<file path="src/rtl/rr_chan_pkg.sv">
// Shared types and helpers for the round-robin channel arbiter.
// The optional hold limit is enabled with RR_CHAN_ARBITER_HOLD_LIMIT_EN.
package rr_chan_pkg;

  localparam int unsigned N_REQ = 8;
  localparam int unsigned IDX_W = 3;

  typedef enum logic [1:0] {
    StIdle,
    StBusy,
    StRelease
  } state_e;

  // OR-tree encoder: index bit b is the OR of every one-hot bit whose position has bit b set.
  function automatic logic [IDX_W-1:0] onehot_to_idx(input logic [N_REQ-1:0] oh);
    logic [IDX_W-1:0] idx;
    idx = '0;
    for (int unsigned i = 0; i < N_REQ; i++) begin
      for (int unsigned b = 0; b < IDX_W; b++) begin
        if (((i >> b) & 32'd1) != 32'd0) begin
          idx[b] = idx[b] | oh[i];
        end
      end
    end
    return idx;
  endfunction

endpackage

</file>
<file path="src/rtl/rr_pick.sv">
// Combinational round-robin picker: first asserted request at ptr, ptr+1, ... (mod N_REQ).
// Works by rotating so ptr lands at bit 0, isolating the lowest set bit, then rotating back.
module rr_pick
  import rr_chan_pkg::*;
(
  input  logic [N_REQ-1:0] req_i,
  input  logic [IDX_W-1:0] ptr_i,
  output logic             found_o,
  output logic [IDX_W-1:0] idx_o,
  output logic [N_REQ-1:0] onehot_o
);

  logic [2*N_REQ-1:0] req_dbl;
  logic [2*N_REQ-1:0] rot_dbl;
  logic [2*N_REQ-1:0] oh_dbl;
  logic [N_REQ-1:0]   rot_req;
  logic [N_REQ-1:0]   rot_oh;

  always_comb begin
    req_dbl  = {req_i, req_i};
    rot_dbl  = req_dbl >> ptr_i;
    rot_req  = rot_dbl[N_REQ-1:0];
    // Two's-complement trick keeps only the lowest set bit.
    rot_oh   = rot_req & (~rot_req + {{(N_REQ-1){1'b0}}, 1'b1});
    oh_dbl   = {rot_oh, rot_oh} << ptr_i;
    onehot_o = oh_dbl[2*N_REQ-1:N_REQ];
    found_o  = |req_i;
    idx_o    = onehot_to_idx(onehot_o);
  end

endmodule

</file>
<file path="src/rtl/rr_chan_arbiter.sv">
// Round-robin arbiter sharing one serial channel among N_REQ requesters.
// Define RR_CHAN_ARBITER_HOLD_LIMIT_EN to force release after HoldMax cycles in BUSY.
module rr_chan_arbiter
  import rr_chan_pkg::*;
#(
  parameter int unsigned HoldMax = 16,
  parameter int unsigned IdleGap = 1
) (
  input  logic             clk,
  input  logic             rst_n,
  input  logic [N_REQ-1:0] req_i,
  input  logic [N_REQ-1:0] tx_bit_i,
  input  logic             rx_bit_i,
  output logic [N_REQ-1:0] gnt_o,
  output logic [IDX_W-1:0] sel_o,
  output logic             chan_valid_o,
  output logic             chan_bit_o,
  output logic [N_REQ-1:0] rx_out_o,
  output logic [4:0]       hold_cnt_o
);

  if (HoldMax < 2 || HoldMax > 32) begin : g_bad_hold_max
    $error("HoldMax must be in 2..32");
  end
  if (IdleGap < 1 || IdleGap > 3) begin : g_bad_idle_gap
    $error("IdleGap must be in 1..3");
  end

  localparam logic [1:0] GapLast = 2'(IdleGap - 1);
  localparam logic [4:0] HoldSat = 5'd31;

  state_e           state_q, state_d;
  logic [IDX_W-1:0] ptr_q, ptr_d;
  logic [N_REQ-1:0] gnt_q, gnt_d;
  logic [IDX_W-1:0] sel_q, sel_d;
  logic [4:0]       hold_q, hold_d;
  logic [1:0]       gap_q, gap_d;

  logic             pick_found;
  logic [IDX_W-1:0] pick_idx;
  logic [N_REQ-1:0] pick_oh;
  logic             preempt;

  rr_pick u_pick (
    .req_i    (req_i),
    .ptr_i    (ptr_q),
    .found_o  (pick_found),
    .idx_o    (pick_idx),
    .onehot_o (pick_oh)
  );

`ifdef RR_CHAN_ARBITER_HOLD_LIMIT_EN
  localparam logic [4:0] HoldLast = 5'(HoldMax - 1);
  assign preempt = (hold_q == HoldLast);
`else
  assign preempt = 1'b0;
`endif

  always_comb begin
    state_d = state_q;
    ptr_d   = ptr_q;
    gnt_d   = gnt_q;
    sel_d   = sel_q;
    hold_d  = hold_q;
    gap_d   = gap_q;
    unique case (state_q)
      StIdle: begin
        if (pick_found) begin
          gnt_d   = pick_oh;
          sel_d   = pick_idx;
          hold_d  = '0;
          state_d = StBusy;
        end
      end
      StBusy: begin
        hold_d = (hold_q == HoldSat) ? hold_q : hold_q + 5'd1;
        if (!req_i[sel_q] || preempt) begin
          gnt_d   = '0;
          // Advancing past the owner puts it last in line for the next arbitration.
          ptr_d   = sel_q + IDX_W'(1);
          gap_d   = '0;
          state_d = StRelease;
        end
      end
      StRelease: begin
        if (gap_q == GapLast) begin
          hold_d  = '0;
          state_d = StIdle;
        end else begin
          gap_d = gap_q + 2'd1;
        end
      end
      default: begin
        gnt_d   = '0;
        state_d = StIdle;
      end
    endcase
  end

  always_ff @(posedge clk or negedge rst_n) begin
    if (!rst_n) begin
      state_q <= StIdle;
      ptr_q   <= '0;
      gnt_q   <= '0;
      sel_q   <= '0;
      hold_q  <= '0;
      gap_q   <= '0;
    end else begin
      state_q <= state_d;
      ptr_q   <= ptr_d;
      gnt_q   <= gnt_d;
      sel_q   <= sel_d;
      hold_q  <= hold_d;
      gap_q   <= gap_d;
    end
  end

  always_comb begin
    gnt_o        = gnt_q;
    sel_o        = sel_q;
    hold_cnt_o   = hold_q;
    chan_valid_o = (state_q == StBusy);
    chan_bit_o   = chan_valid_o & tx_bit_i[sel_q];
    rx_out_o     = chan_valid_o ? ({{(N_REQ-1){1'b0}}, rx_bit_i} << sel_q) : '0;
  end

endmodule

</file>
<file path="config.mk">
export PLATFORM = asap7
export DESIGN_NAME = rr_chan_arbiter
export DESIGN_NICKNAME = d
export VERILOG_FILES = /design/src/rtl/rr_chan_pkg.sv /design/src/rtl/rr_pick.sv /design/src/rtl/rr_chan_arbiter.sv
export SDC_FILE = /design/constraint.sdc
export NUM_CORES = 1
export LEC_CHECK = 0
export BUFFER_PORTS_ARGS = -buffer_cell BUFx2_ASAP7_75t_R
export CAP_MARGIN = 20
export CORE_AREA = 1 1 7.2 13.4
export CORNER = WC
export DETAILED_ROUTE_END_ITERATION = 10
export DIE_AREA = 0 0 8.2 14.4
export GPL_TIMING_DRIVEN = 0
export PLACE_DENSITY = 0.67
export SYNTH_ARGS = -nofsm -noshare
export SYNTH_HDL_FRONTEND = slang
export SYNTH_SLANG_ARGS = --single-unit
export TNS_END_PERCENT = 30
</file>
<file path="constraint.sdc">
# times in ps, capacitances in fF
create_clock -name clk -period 870 [get_ports clk]
set_input_delay 130.5 -clock clk [delete_from_list [all_inputs] [get_ports clk]]
set_output_delay 130.5 -clock clk [all_outputs]
set_load 2 [all_outputs]
</file>
==> results of run 1 <==
[power breakdown]
group          total [mW]  internal, mW  leakage, nW  switching (mW)
clock network      0.0127       0.00576         5.89         0.00694
logic               0.240         0.109          368           0.131
registers          0.0399        0.0337         50.0         0.00612
[logic make-up after synthesis]
family / after synthesis
compound gates: 115
xor+xnor: 1
buf+inv: 53
flops: 23
other cells: 1
simple gates: 112
[cells in the mapped netlist]
library cell	count	area, um2
AND2x2_ASAP7_75t_R	21	1.84
AND3x1_ASAP7_75t_R	8	0.700
AND3x2_ASAP7_75t_R	1	0.102
AND4x1_ASAP7_75t_R	3	0.306
AND5x1_ASAP7_75t_R	2	0.233
AO211x2_ASAP7_75t_R	3	0.700
AO21x1_ASAP7_75t_R	32	2.80
AO221x1_ASAP7_75t_R	2	0.292
AO222x2_ASAP7_75t_R	1	0.175
AO22x1_ASAP7_75t_R	9	1.18
AO22x2_ASAP7_75t_R	2	0.292
AO31x2_ASAP7_75t_R	1	0.233
AO32x1_ASAP7_75t_R	3	0.350
AOI211x1_ASAP7_75t_R	4	0.700
AOI21x1_ASAP7_75t_R	3	0.350
AOI221x1_ASAP7_75t_R	3	0.612
AOI22x1_ASAP7_75t_R	4	0.583
BUFx2_ASAP7_75t_R	15	1.09
BUFx3_ASAP7_75t_R	2	0.175
BUFx4f_ASAP7_75t_R	1	0.117
BUFx6f_ASAP7_75t_R	1	0.146
DFFASRHQNx1_ASAP7_75t_R	23	8.72
INVx1_ASAP7_75t_R	33	1.44
INVx2_ASAP7_75t_R	1	0.0583
NAND2x1_ASAP7_75t_R	17	1.49
NAND3x1_ASAP7_75t_R	1	0.160
NOR2x1_ASAP7_75t_R	17	1.49
NOR2x2_ASAP7_75t_R	1	0.146
NOR3x1_ASAP7_75t_R	1	0.160
OA211x2_ASAP7_75t_R	18	2.10
OA21x2_ASAP7_75t_R	17	1.74
OA22x2_ASAP7_75t_R	2	0.292
OA31x2_ASAP7_75t_R	1	0.219
OAI21x1_ASAP7_75t_R	5	0.583
OAI22x1_ASAP7_75t_R	5	0.729
OR2x2_ASAP7_75t_R	11	0.962
OR3x1_ASAP7_75t_R	20	1.75
OR4x1_ASAP7_75t_R	6	0.612
OR5x1_ASAP7_75t_R	3	0.350
TIEHIx1_ASAP7_75t_R	1	0.0437
XNOR2x2_ASAP7_75t_R	1	0.160
[layer usage]
metal | track usage (%) | routed length (um)
M3 | 23.0 | 531
M4 | 0.845 | 32
M7 | 0 | 0
M2 | 13.6 | 238
M5 | 4.70 | 56
M6 | 0 | 0
[worst max path at each step]
stage                     startpoint       end  slack (ps)  depth (start not counted)
after detailed placement    req_i[6]  sel_o[1]         226                         10
after global placement      req_i[0]  sel_o[2]         227                         10
after floorplan             ptr_q[1]  sel_o[2]         284                         10
after CTS                   ptr_q[1]  sel_o[2]         235                         10
final                       ptr_q[1]  sel_o[2]         236                         10
after global routing        ptr_q[1]  sel_o[2]         219                         10
[state kept, by name, indices dropped and copies added (netlist names)]
| register | count |
|---|---|
| gnt_o | 8 |
| hold_cnt_o | 5 |
| sel_o | 3 |
| state_q | 2 |
| ptr_q | 3 |
| gap_q | 2 |
[placed cells by master (no fill, tap or decap), drive strengths merged, types with 11 or more instances in the layout]
cell type   n
NOR2       18
INV        34
OA211      18
AO22       11
AO21       32
OR2        11
TIEHI      23
NAND2      17
OA21       17
AND2       21
OR3        20
DFFASRHQN  23
BUF        67
[area by class of cell]
| class | instances | share of cell area, % |
|---|---|---|
| plain buffers | 19 | 3.53 |
| clock buffers | 4 | 0.875 |
| inverters | 34 | 3.46 |
| multi-input cells | 228 | 56.2 |
| flip-flops and latches | 23 | 20.1 |
| well taps | 90 | 6.05 |
| tie cells | 23 | 2.32 |
| repair buffers | 44 | 7.40 |
[metrics by stage]
step	util, %	instance area [um2]	std cells
global placement	57.4	43.0	461
detailed placement	57.4	43.0	461
floorplan	-	37.1	327
global route	58.0	43.3	465
CTS	58.0	43.3	465
finish	58.0	43.3	465
==> Implementation_results.wiki, run 1 <==
{| class="wikitable"
! Metric !! Value
|-
| Die Span X || 8.20 um
|-
| Critical Path Sink Type || flop
|-
| Most frequent CP cell || OR3x1_ASAP7_75t_R
|-
| Max Root-Sink Buffers || 2
|-
| Endpoint of the worst register-to-register path || sel_o[2]
|-
| Global-route wire length before repair || 1.35 mm
|-
| Share of final-layout standard cells stronger than drive strength 1 || 39.5%
|-
| CTS clock-pin slew for the worst setup and hold paths || 36 ps
|-
| Number of top-level pins || 45
|-
| Minimum setup slack in the final design || 236 ps
|-
| Adder-Cell Fraction of Synth Area || 0%
|-
| Clock tree root driver cell || BUFx4_ASAP7_75t_R
|-
| Unrepaired setup endpoints after global routing || false
|-
| Post-layout total power || 0.293 mW
|-
| Cell leakage power || 423 nW
|-
| Pin count of the biggest net entering global routing || 24
|-
| Xor/xnor cell area share of the yosys netlist || 0.443%
|-
| Filler cell count in the final layout || 457
|-
| Total overflow reported by the global router || 0
|-
| Worst setup path class || reg2reg
|-
| Final routed DRC violation total || 0
|-
| Time the final worst path needs with I/O delays and setup || 634 ps
|-
| Number of buffers and inverters on the critical path || 1
|-
| Launch point of the worst reg-to-reg path || ptr_q[1]
|-
| Yosys Warn Count || 1
|-
| Share of the cycle needed by the critical path after routing || 72.9%
|-
| Total setup buffers inserted after CTS || 0
|-
| Total standard cell area after synthesis || 36.2 um2
|-
| Port Buffer Count || 44
|-
| Outcome || complete, no violations
|-
| CTS tree || done
|-
| Maximum level of the CTS H-tree || 1
|-
| Max Freq || 1580 MHz
|-
| Number of global-route vias before repair || 3019
|-
| Cell with the biggest individual delay on the critical path || DFFASRHQNx1_ASAP7_75t_R
|-
| Diodes inserted || 0
|-
| Depth of the most critical reg-to-reg path || 10
|-
| Number of hold-repair buffers added at the cts stage || 0
|-
| Die area || 118 um2
|-
| Routed len/inst || 1.85 um
|-
| Number of setup violations in the final report || 0
|-
| Hold Fails Final Rpt || 0
|-
| Total number of nets in the final design || 395
|-
| Starting DRT DRC Count || 71
|-
| Critical Path AT || 682 ps
|-
| Vert. Die Dim || 14.4 um
|-
| Number of placement rows || 45
|-
| Worst slew slack as a fraction of its limit || 47.8%
|-
| Pre-antenna DRT Iters || 3
|-
| Synthesis-stage register bit count || 23
|-
| Post-synthesis compound-gate area fraction || 38.5%
|-
| Final-layout worst hold slack || 70.5 ps
|-
| Gate Count Post-Synth || 305
|-
| Total routing resource utilization after global routing || 8.90%
|-
| Number of maximum-capacitance constraint violations || 0
|-
| Largest vdd supply drop || 0.00126 V
|-
| Maximum fanout along the worst path || 10
|-
| Clock tree sinks || 23
|-
| Number of buffers added by the clock tree synthesis step || 3
|-
| Crit path required time || 918 ps
|-
| Worst Max-Slew Pin Slew || 167 ps
|-
| Number of unique standard cell types used by synthesis || 41
|-
| Critical path's largest stage delay || 119 ps
|-
| Worst setup skew after layout || 4.49 ps
|-
| Final sum of negative setup slack || 0 ps
|-
| Average size of a mapped cell || 0.119 um2
|-
| Area of combinational cells with multiple inputs || 24.4 um2
|-
| Insertion delay to the later sink of the worst-skew pair || 76 ps
|-
| Total area of sequential cells || 8.72 um2
|-
| Final slew viol count || 0
|-
| Cell-by-cell trace of the critical path || BUFx6f -> OR3x1 -> OA211x2 -> OR3x1 -> AO22x2 -> NOR2x2 -> AND3x2 -> AO32x1 -> AO221x1 -> OA31x2
|-
| Combinational family with the most area after synthesis || compound AO/OA/AOI/OAI gates
|-
| Initial core utilization || 48.4%
|-
| Power density over the cells || 6760 nW/um2
|-
| Core ar. || 74.8 um2
|-
| Final RePlAce weighted congestion || 0.544
|-
| Kind of cell adding the most delay to the critical path || compound AO/OA/AOI/OAI gates
|-
| Area share of and/or/nand/nor cells after synthesis || 28.5%
|-
| Worst min path class || in2async
|-
| Number of routed nets with antenna violations || 0
|-
| Total wirelength of the detailed-routed design || 858 um
|-
| Proportion of synthesized chip area in sequential cells || 24.1%
|-
| Layout overhead on the synthesized area || 19.8%
|-
| Post-cts repair resize count || 0
|-
| Worst slack at placement || 226 ps
|-
| Reg2Reg Setup Slack || 236 ps
|-
| Total via count after detailed routing || 3093
|-
| Kind of start point of the critical path || flop
|-
| DR vias/cell || 6.65
|-
| Half-perimeter wire length after detailed placement || 729 um
|}
(Power assumes the default switching activity.)
==> inputs of run 2 (changes only) <==
--- a/config.mk
+++ b/config.mk
@@ -12,7 +12,7 @@
 export DETAILED_ROUTE_END_ITERATION = 10
 export DIE_AREA = 0 0 8.2 14.4
 export GPL_TIMING_DRIVEN = 0
-export PLACE_DENSITY = 0.67
+export PLACE_DENSITY = 0.7
 export SYNTH_ARGS = -nofsm -noshare
 export SYNTH_HDL_FRONTEND = slang
 export SYNTH_SLANG_ARGS = --single-unit
==> constraint.sdc (replaced) <==
# times in ps, capacitances in fF
create_clock -name clk -period 570 [get_ports clk]
set_input_delay 85.5 -clock clk [delete_from_list [all_inputs] [get_ports clk]]
set_output_delay 85.5 -clock clk [all_outputs]
set_load 2 [all_outputs]
==> Implementation_results.wiki, run 2 (synthesis gave the netlist of run 1 again) <==
{| class="wikitable"
! Metric !! Value
|-
| Final RePlAce weighted congestion || 0.548 (+0.72%)
|-
| Half-perimeter wire length after detailed placement || 718 um (-1.5%)
|-
| Most frequent CP cell || OR3x1_ASAP7_75t_R
|-
| Clock tree root driver cell || BUFx4_ASAP7_75t_R
|-
| Unrepaired setup endpoints after global routing || true
|-
| Top library cells by usage in the layout, fill and taps aside || 65 x BUFx2_ASAP7_75t_R, 31 x INVx1_ASAP7_75t_R, 31 x AO21x1_ASAP7_75t_R
|-
| CTS tree || done
|-
| Starting DRT DRC Count || 54 (-24%)
|-
| Largest vdd supply drop || 0.00190 V (+50%)
|-
| Total overflow reported by the global router || 0 (unchanged)
|-
| Core ar. || 74.8 um2 (unchanged)
|-
| Kind of cell adding the most delay to the critical path || compound AO/OA/AOI/OAI gates
|-
| Final cell utilization of the core || 59.8% (+1.9 points)
|-
| Maximum fanout along the worst path || 5 (-5)
|-
| Worst Max-Slew Pin Slew || 163 ps (-4.03 ps)
|-
| Initial core utilization || 48.4% (unchanged)
|-
| Critical path's largest stage delay || 125 ps (+6 ps)
|-
| Minimum setup slack in the final design || -37.8 ps (-274 ps)
|-
| Die area || 118 um2 (unchanged)
|-
| Maximum level of the CTS H-tree || 1 (unchanged)
|-
| Share of the cycle needed by the critical path after routing || 107% (+34 points)
|-
| Most common cell after layout, fill and taps aside || BUFx2_ASAP7_75t_R
|-
| Insertion delay to the later sink of the worst-skew pair || 76 ps (about the same)
|-
| Port Buffer Count || 44 (unchanged)
|-
| Number of hold-repair buffers added at the cts stage || 0 (unchanged)
|-
| Crit path required time || 620 ps (-298 ps)
|-
| Power density over the cells || 10500 nW/um2 (+55%)
|-
| Hold Fails Final Rpt || 0 (unchanged)
|-
| Number of placement rows || 45 (unchanged)
|-
| Post-route cell area || 44.8 um2 (+3.3%)
|-
| Clock tree sinks || 23 (unchanged)
|-
| Number of routed nets with antenna violations || 0 (unchanged)
|-
| Total number of nets in the final design || 408 (+3.3%)
|-
| Routed len/inst || 1.81 um (-1.8%)
|-
| Number of top-level pins || 45 (unchanged)
|-
| Pre-antenna DRT Iters || 4 (+1)
|-
| Worst setup skew after layout || 3.89 ps (-0.601 ps)
|-
| Diodes inserted || 0 (unchanged)
|-
| Critical Path Sink Type || flop
|-
| Cell with the biggest individual delay on the critical path || DFFASRHQNx1_ASAP7_75t_R
|-
| First element of the critical path || ptr_q[1]
|-
| Pin count of the biggest net entering global routing || 24 (unchanged)
|-
| Worst setup path class || reg2reg
|-
| Layout overhead on the synthesized area || 23.7%
|-
| Worst slew slack as a fraction of its limit || 49.0% (+1.3 points)
|-
| Final sum of negative setup slack || -258 ps (-258 ps)
|-
| Total via count after detailed routing || 3116 (+0.74%)
|-
| Max Root-Sink Buffers || 2 (unchanged)
|-
| Filler cell count in the final layout || 455 (-0.44%)
|-
| Worst min path class || in2async
|-
| Total area of sequential cells || 8.72 um2 (unchanged)
|-
| Violated checks || setup timing
|-
| Final routed DRC violation total || 0 (unchanged)
|-
| CTS clock-pin slew for the worst setup and hold paths || 36 ps (about the same)
|-
| Kind of start point of the critical path || flop
|-
| Max Freq || 1650 MHz (+4.3%)
|-
| Final slew viol count || 0 (unchanged)
|-
| Global-route wire length before repair || 1.39 mm (+2.7%)
|-
| Number of maximum-capacitance constraint violations || 0 (unchanged)
|-
| Area after DPL || 43.1 um2 (+0.24%)
|-
| Die Span X || 8.20 um (unchanged)
|-
| Time the final worst path needs with I/O delays and setup || 608 ps (-26.3 ps)
|-
| Share of final-layout standard cells stronger than drive strength 1 || 42.3% (+2.8 points)
|-
| Launch point of the worst reg-to-reg path || ptr_q[1]
|-
| Cell-by-cell trace of the critical path || BUFx6f -> OR3x1 -> OA211x2 -> OR3x1 -> AO22x2 -> NOR2x2 -> AND3x4 -> AO32x1 -> AO221x1 -> OA31x2
|-
| Number of buffers and inverters on the critical path || 1 (unchanged)
|-
| Vert. Die Dim || 14.4 um (unchanged)
|-
| Area of combinational cells with multiple inputs || 24.6 um2 (+0.72%)
|-
| Critical Path AT || 657 ps (-25 ps)
|-
| Number of global-route vias before repair || 3026 (+0.23%)
|-
| Number of setup violations in the final report || 11 (+11)
|-
| Cell leakage power || 455 nW (+7.4%)
|-
| Total wirelength of the detailed-routed design || 866 um (+0.93%)
|-
| Outcome || finished, violations left
|-
| Max FFs per register || 8 (unchanged)
|-
| Number of buffers added by the clock tree synthesis step || 3 (unchanged)
|-
| DR vias/cell || 6.52 (-2.0%)
|-
| Total routing resource utilization after global routing || 9.22% (+0.32 points)
|}
[run 2: changes by cell type in the layout (fill, tap and decap cells not counted), sizes merged]
cell,delta
BUF,+13
[run 2: routing by layer]
layer  vias to the layer above  track usage, %  wire [um]
M3                         127            24.0        535
M7                           -               0          0
M4                          42           0.950         30
M2                        1697            13.7        243
M6                           0               0          0
M5                           0            4.98         56
M1                        1250               -          -
[run 2: layout make-up]
cell class                 instances  share of cell area (%)
multi-input combinational        228                    54.9
tap                               90                    5.86
inverter                          34                    3.42
clock buffer                       4                   0.847
sequential                        23                    19.5
buffer                            19                    3.49
tie                               23                    2.25
timing repair buffer              57                    9.80
[run 2: worst paths after layout]
kind	endpoint	slack (ps)	depth (start not counted)
min in group clk	gnt_o[2]	82	1
setup reg to reg	sel_o[2]	-38	10
hold reg to reg	gnt_o[2]	82	1
hold / removal	hold_cnt_o[3]	26	1
max in group asynchronous	gnt_o[7]	505	1
setup / recovery	sel_o[2]	-38	10
[run 2: metrics by stage]
step	power (mW)	hold WS (ps)	setup WS [ps]	cells
floorplan	0.373	57.3	-8.87	327
global placement	0.425	82.8	-64.1	461
detailed placement	0.428	83.4	-65.8	461
CTS	0.466	26.9	-35.9	476
global route	0.490	23.7	-51.5	478
finish	0.470	25.7	-37.8	478
[run 2: worst register-to-register path: cells and delay by family (launching register included)]
kind	cells	stage delay, ps
and+or+nand+nor	4	159
buffers and inverters	1	47
AOI/OAI and AO/OA	5	250
DFF	1	125
[run 2: repair_timing]
action | CTS | global route
gates resized for setup | 3 | 5
setup buffers | 10 | 2
pin swaps | 12 | 5
endpoints found under the setup margin | 10 | 12
cloned | 1 | 0
[run 2: where the power goes]
part	total, mW	internal, mW	switching, mW	leakage [nW]
Clock	0.0198	0.00879	0.0110	5.89
Sequential	0.0610	0.0514	0.00948	50.0
Combinational	0.389	0.183	0.205	399
==> inputs of run 3 (changes only) <==
--- a/config.mk
+++ b/config.mk
@@ -7,12 +7,15 @@
 export LEC_CHECK = 0
 export BUFFER_PORTS_ARGS = -buffer_cell BUFx2_ASAP7_75t_R
 export CAP_MARGIN = 20
-export CORE_AREA = 1 1 7.2 13.4
+export CELL_PAD_IN_SITES_DETAIL_PLACEMENT = 0
+export CELL_PAD_IN_SITES_GLOBAL_PLACEMENT = 2
+export CORE_AREA = 1 1 8.6 16.2
 export CORNER = WC
 export DETAILED_ROUTE_END_ITERATION = 10
-export DIE_AREA = 0 0 8.2 14.4
+export DIE_AREA = 0 0 9.6 17.2
 export GPL_TIMING_DRIVEN = 0
-export PLACE_DENSITY = 0.7
+export HOLD_SLACK_MARGIN = 15.0
+export PLACE_DENSITY = 0.73
 export SYNTH_ARGS = -nofsm -noshare
 export SYNTH_HDL_FRONTEND = slang
 export SYNTH_SLANG_ARGS = --single-unit
==> Implementation_results.wiki, run 3 (synthesis gave the netlist of run 1 again) <==
{| class="wikitable"
! Metric !! Value
|-
| Outcome || finished, violations left
|-
| Violated checks || setup timing
|-
| Final RePlAce weighted congestion || 0.564 (+3.0%)
|-
| Cell with the biggest individual delay on the critical path || DFFASRHQNx1_ASAP7_75t_R
|-
| Number of buffers added by the clock tree synthesis step || 3 (unchanged)
|-
| Worst slack at placement || -46.2 ps (+19.7 ps)
|-
| Clock tree sinks || 23 (unchanged)
|-
| Worst setup skew after layout || 4.26 ps (+0.375 ps)
|-
| Number of maximum-capacitance constraint violations || 0 (unchanged)
|-
| Port Buffer Count || 44 (unchanged)
|-
| Total number of nets in the final design || 401 (-1.7%)
|-
| Number of buffers and inverters on the critical path || 1 (unchanged)
|-
| CTS clock-pin slew for the worst setup and hold paths || 39 ps (+3 ps)
|-
| Final instance count without filler cells || 493 (+3.1%)
|-
| Total via count after detailed routing || 3169 (+1.7%)
|-
| Number of setup violations in the final report || 9 (-2)
|-
| Number of top-level pins || 45 (unchanged)
|-
| Most frequent CP cell || OR3x1_ASAP7_75t_R
|-
| Number of placement rows || 56 (+24%)
|-
| Final cell utilization of the core || 39.2% (-21 points)
|-
| Minimum setup slack in the final design || -36.4 ps (+1.46 ps)
|-
| Pin count of the biggest net entering global routing || 24 (unchanged)
|-
| Maximum fanout along the worst path || 5 (unchanged)
|-
| Critical path's largest stage delay || 122 ps (-4 ps)
|-
| Max Root-Sink Buffers || 2 (unchanged)
|-
| Global-route wire length before repair || 1.45 mm (+4.5%)
|-
| Filler cell count in the final layout || 626 (+38%)
|-
| Half-perimeter wire length after detailed placement || 724 um (+0.82%)
|-
| Time the final worst path needs with I/O delays and setup || 606 ps (-1.46 ps)
|-
| Max Freq || 1650 MHz (+0.24%)
|-
| Kind of cell adding the most delay to the critical path || compound AO/OA/AOI/OAI gates
|-
| Largest vdd supply drop || 0.00203 V (+6.9%)
|-
| Top library cells by usage in the layout, fill and taps aside || 63 x BUFx2_ASAP7_75t_R, 31 x INVx1_ASAP7_75t_R, 31 x AO21x1_ASAP7_75t_R
|-
| Routed len/inst || 1.84 um (+1.3%)
|-
| DR vias/cell || 6.43 (-1.4%)
|-
| Cell leakage power || 440 nW (-3.2%)
|-
| Number of routed nets with antenna violations || 0 (unchanged)
|-
| Unrepaired setup endpoints after global routing || true
|-
| Hold Fails Final Rpt || 0 (unchanged)
|-
| Placed Cells incl. Taps || 483 (+4.8%)
|-
| Number of global-route vias before repair || 2973 (-1.8%)
|-
| Clock tree root driver cell || BUFx4_ASAP7_75t_R
|-
| Starting DRT DRC Count || 64 (+19%)
|-
| Pre-antenna DRT Iters || 3 (-1)
|-
| Diodes inserted || 0 (unchanged)
|-
| Maximum level of the CTS H-tree || 1 (unchanged)
|-
| Total routing resource utilization after global routing || 6.64% (-2.6 points)
|-
| Worst setup path class || reg2reg
|-
| Total overflow reported by the global router || 0 (unchanged)
|-
| Core ar. || 114 um2 (+53%)
|-
| Max FFs per register || 8 (unchanged)
|-
| Worst Max-Slew Pin Slew || 168 ps (+5.19 ps)
|-
| Final sum of negative setup slack || -108 ps (+150 ps)
|-
| Kind of start point of the critical path || flop
|-
| Die area || 165 um2 (+40%)
|-
| Share of the cycle needed by the critical path after routing || 106% (-0.26 points)
|-
| Vert. Die Dim || 17.2 um (+19%)
|-
| Worst min path class || in2async
|-
| CTS tree || done
|-
| Die Span X || 9.60 um (+17%)
|-
| Cell-by-cell trace of the critical path || BUFx6f -> OR3x1 -> OA211x2 -> OR3x1 -> AO22x2 -> NOR2x2 -> AND3x4 -> AO32x1 -> AO221x1 -> OA31x2
|-
| Post-layout total power || 0.463 mW (-1.4%)
|-
| Share of final-layout standard cells stronger than drive strength 1 || 41.2% (-1.1 points)
|-
| Total wirelength of the detailed-routed design || 905 um (+4.5%)
|-
| Initial core utilization || 31.6% (-17 points)
|-
| Crit path required time || 621 ps (+2 ps)
|-
| Insertion delay to the later sink of the worst-skew pair || 76 ps (about the same)
|-
| Area of combinational cells with multiple inputs || 24.5 um2 (-0.24%)
|-
| Final slew viol count || 0 (unchanged)
|-
| Critical Path Sink Type || flop
|-
| Critical Path AT || 658 ps (about the same)
|-
| Total area of sequential cells || 8.72 um2 (unchanged)
|-
| Final routed DRC violation total || 0 (unchanged)
|-
| Worst slew slack as a fraction of its limit || 47.4% (-1.6 points)
|-
| Layout overhead on the synthesized area || 23.8% (about the same)
|-
| Power density over the cells || 10300 nW/um2 (-1.5%)
|-
| Most common cell after layout, fill and taps aside || BUFx2_ASAP7_75t_R
|}
## run 3: changes by cell type in the layout (fill, tap and decap cells not counted)
cell and change:
AND2x2_ASAP7_75t_R +1, AND2x4_ASAP7_75t_R -1, BUFx10_ASAP7_75t_R +1, BUFx2_ASAP7_75t_R -2, BUFx3_ASAP7_75t_R -5, BUFx4f_ASAP7_75t_R +1, BUFx6f_ASAP7_75t_R -2
## run 3: area by class of cell
cell class,instances,area share (%)
Buffer,19,3.42
Clock buffer,4,1.14
Inverter,34,3.42
Multi-Input combinational cell,228,54.7
Sequential cell,23,19.5
Tap cell,112,7.29
Tie cell,23,2.25
Timing Repair Buffer,50,8.33
## run 3: worst reg2reg max path, stage delays in order, from the launching register on
cell and delay [ps]:
DFFASRHQNx1_ASAP7_75t_R 122, BUFx6f_ASAP7_75t_R 44, OR3x1_ASAP7_75t_R 40, OA211x2_ASAP7_75t_R 55
OR3x1_ASAP7_75t_R 48, AO22x2_ASAP7_75t_R 54, NOR2x2_ASAP7_75t_R 25, AND3x4_ASAP7_75t_R 45
AO32x1_ASAP7_75t_R 52, AO221x1_ASAP7_75t_R 53, OA31x2_ASAP7_75t_R 42
## run 3: worst paths after layout
kind,startpoint,to,slack [ps],cells after the start
max in group asynchronous,rst_n,sel_o[0],501,1
worst max-delay path,ptr_q[1],sel_o[2],-36,10
min in group clk,gnt_o[1],gnt_o[1],82,1
worst max register to register,ptr_q[1],sel_o[2],-36,10
worst min register to register,gnt_o[1],gnt_o[1],82,1
worst min-delay path,rst_n,gnt_o[0],30,1
## run 3: power breakdown
group | internal, mW | switching, mW
sequential | 0.0513 | 0.00905
combinational | 0.174 | 0.203
clock | 0.0132 | 0.0120
total | 0.238 | 0.224
## run 3: repair_timing
| item | in CTS | in global routing |
|---|---|---|
| gates cloned | 1 | 0 |
| setup buffers | 4 | 1 |
| hold buffers | 0 | 0 |
| endpoints found under the setup margin | 9 | 11 |
| resized for setup | 2 | 2 |
| pin swaps | 8 | 3 |
## run 3: layer usage
layer | vias to the layer above | wire length, um | part of all wire [%] | GRT usage, %
M7 | - | 0 | 0 | 0
M6 | 0 | 0 | 0 | 0
M5 | 0 | 5 | 0.55 | 0.494
M4 | 7 | 68 | 7.5 | 1.97
M3 | 158 | 472 | 52 | 14.2
M2 | 1768 | 358 | 40 | 15.4
M1 | 1236 | - | - | -
## run 3: stage by stage
step                cell area (um2)  hold WS (ps)
global route                   44.8          31.5
floorplan                      37.2          57.3
global placement               43.7          82.7
CTS                            44.7          30.5
detailed placement             43.7          83.3
finish                         44.8          29.5
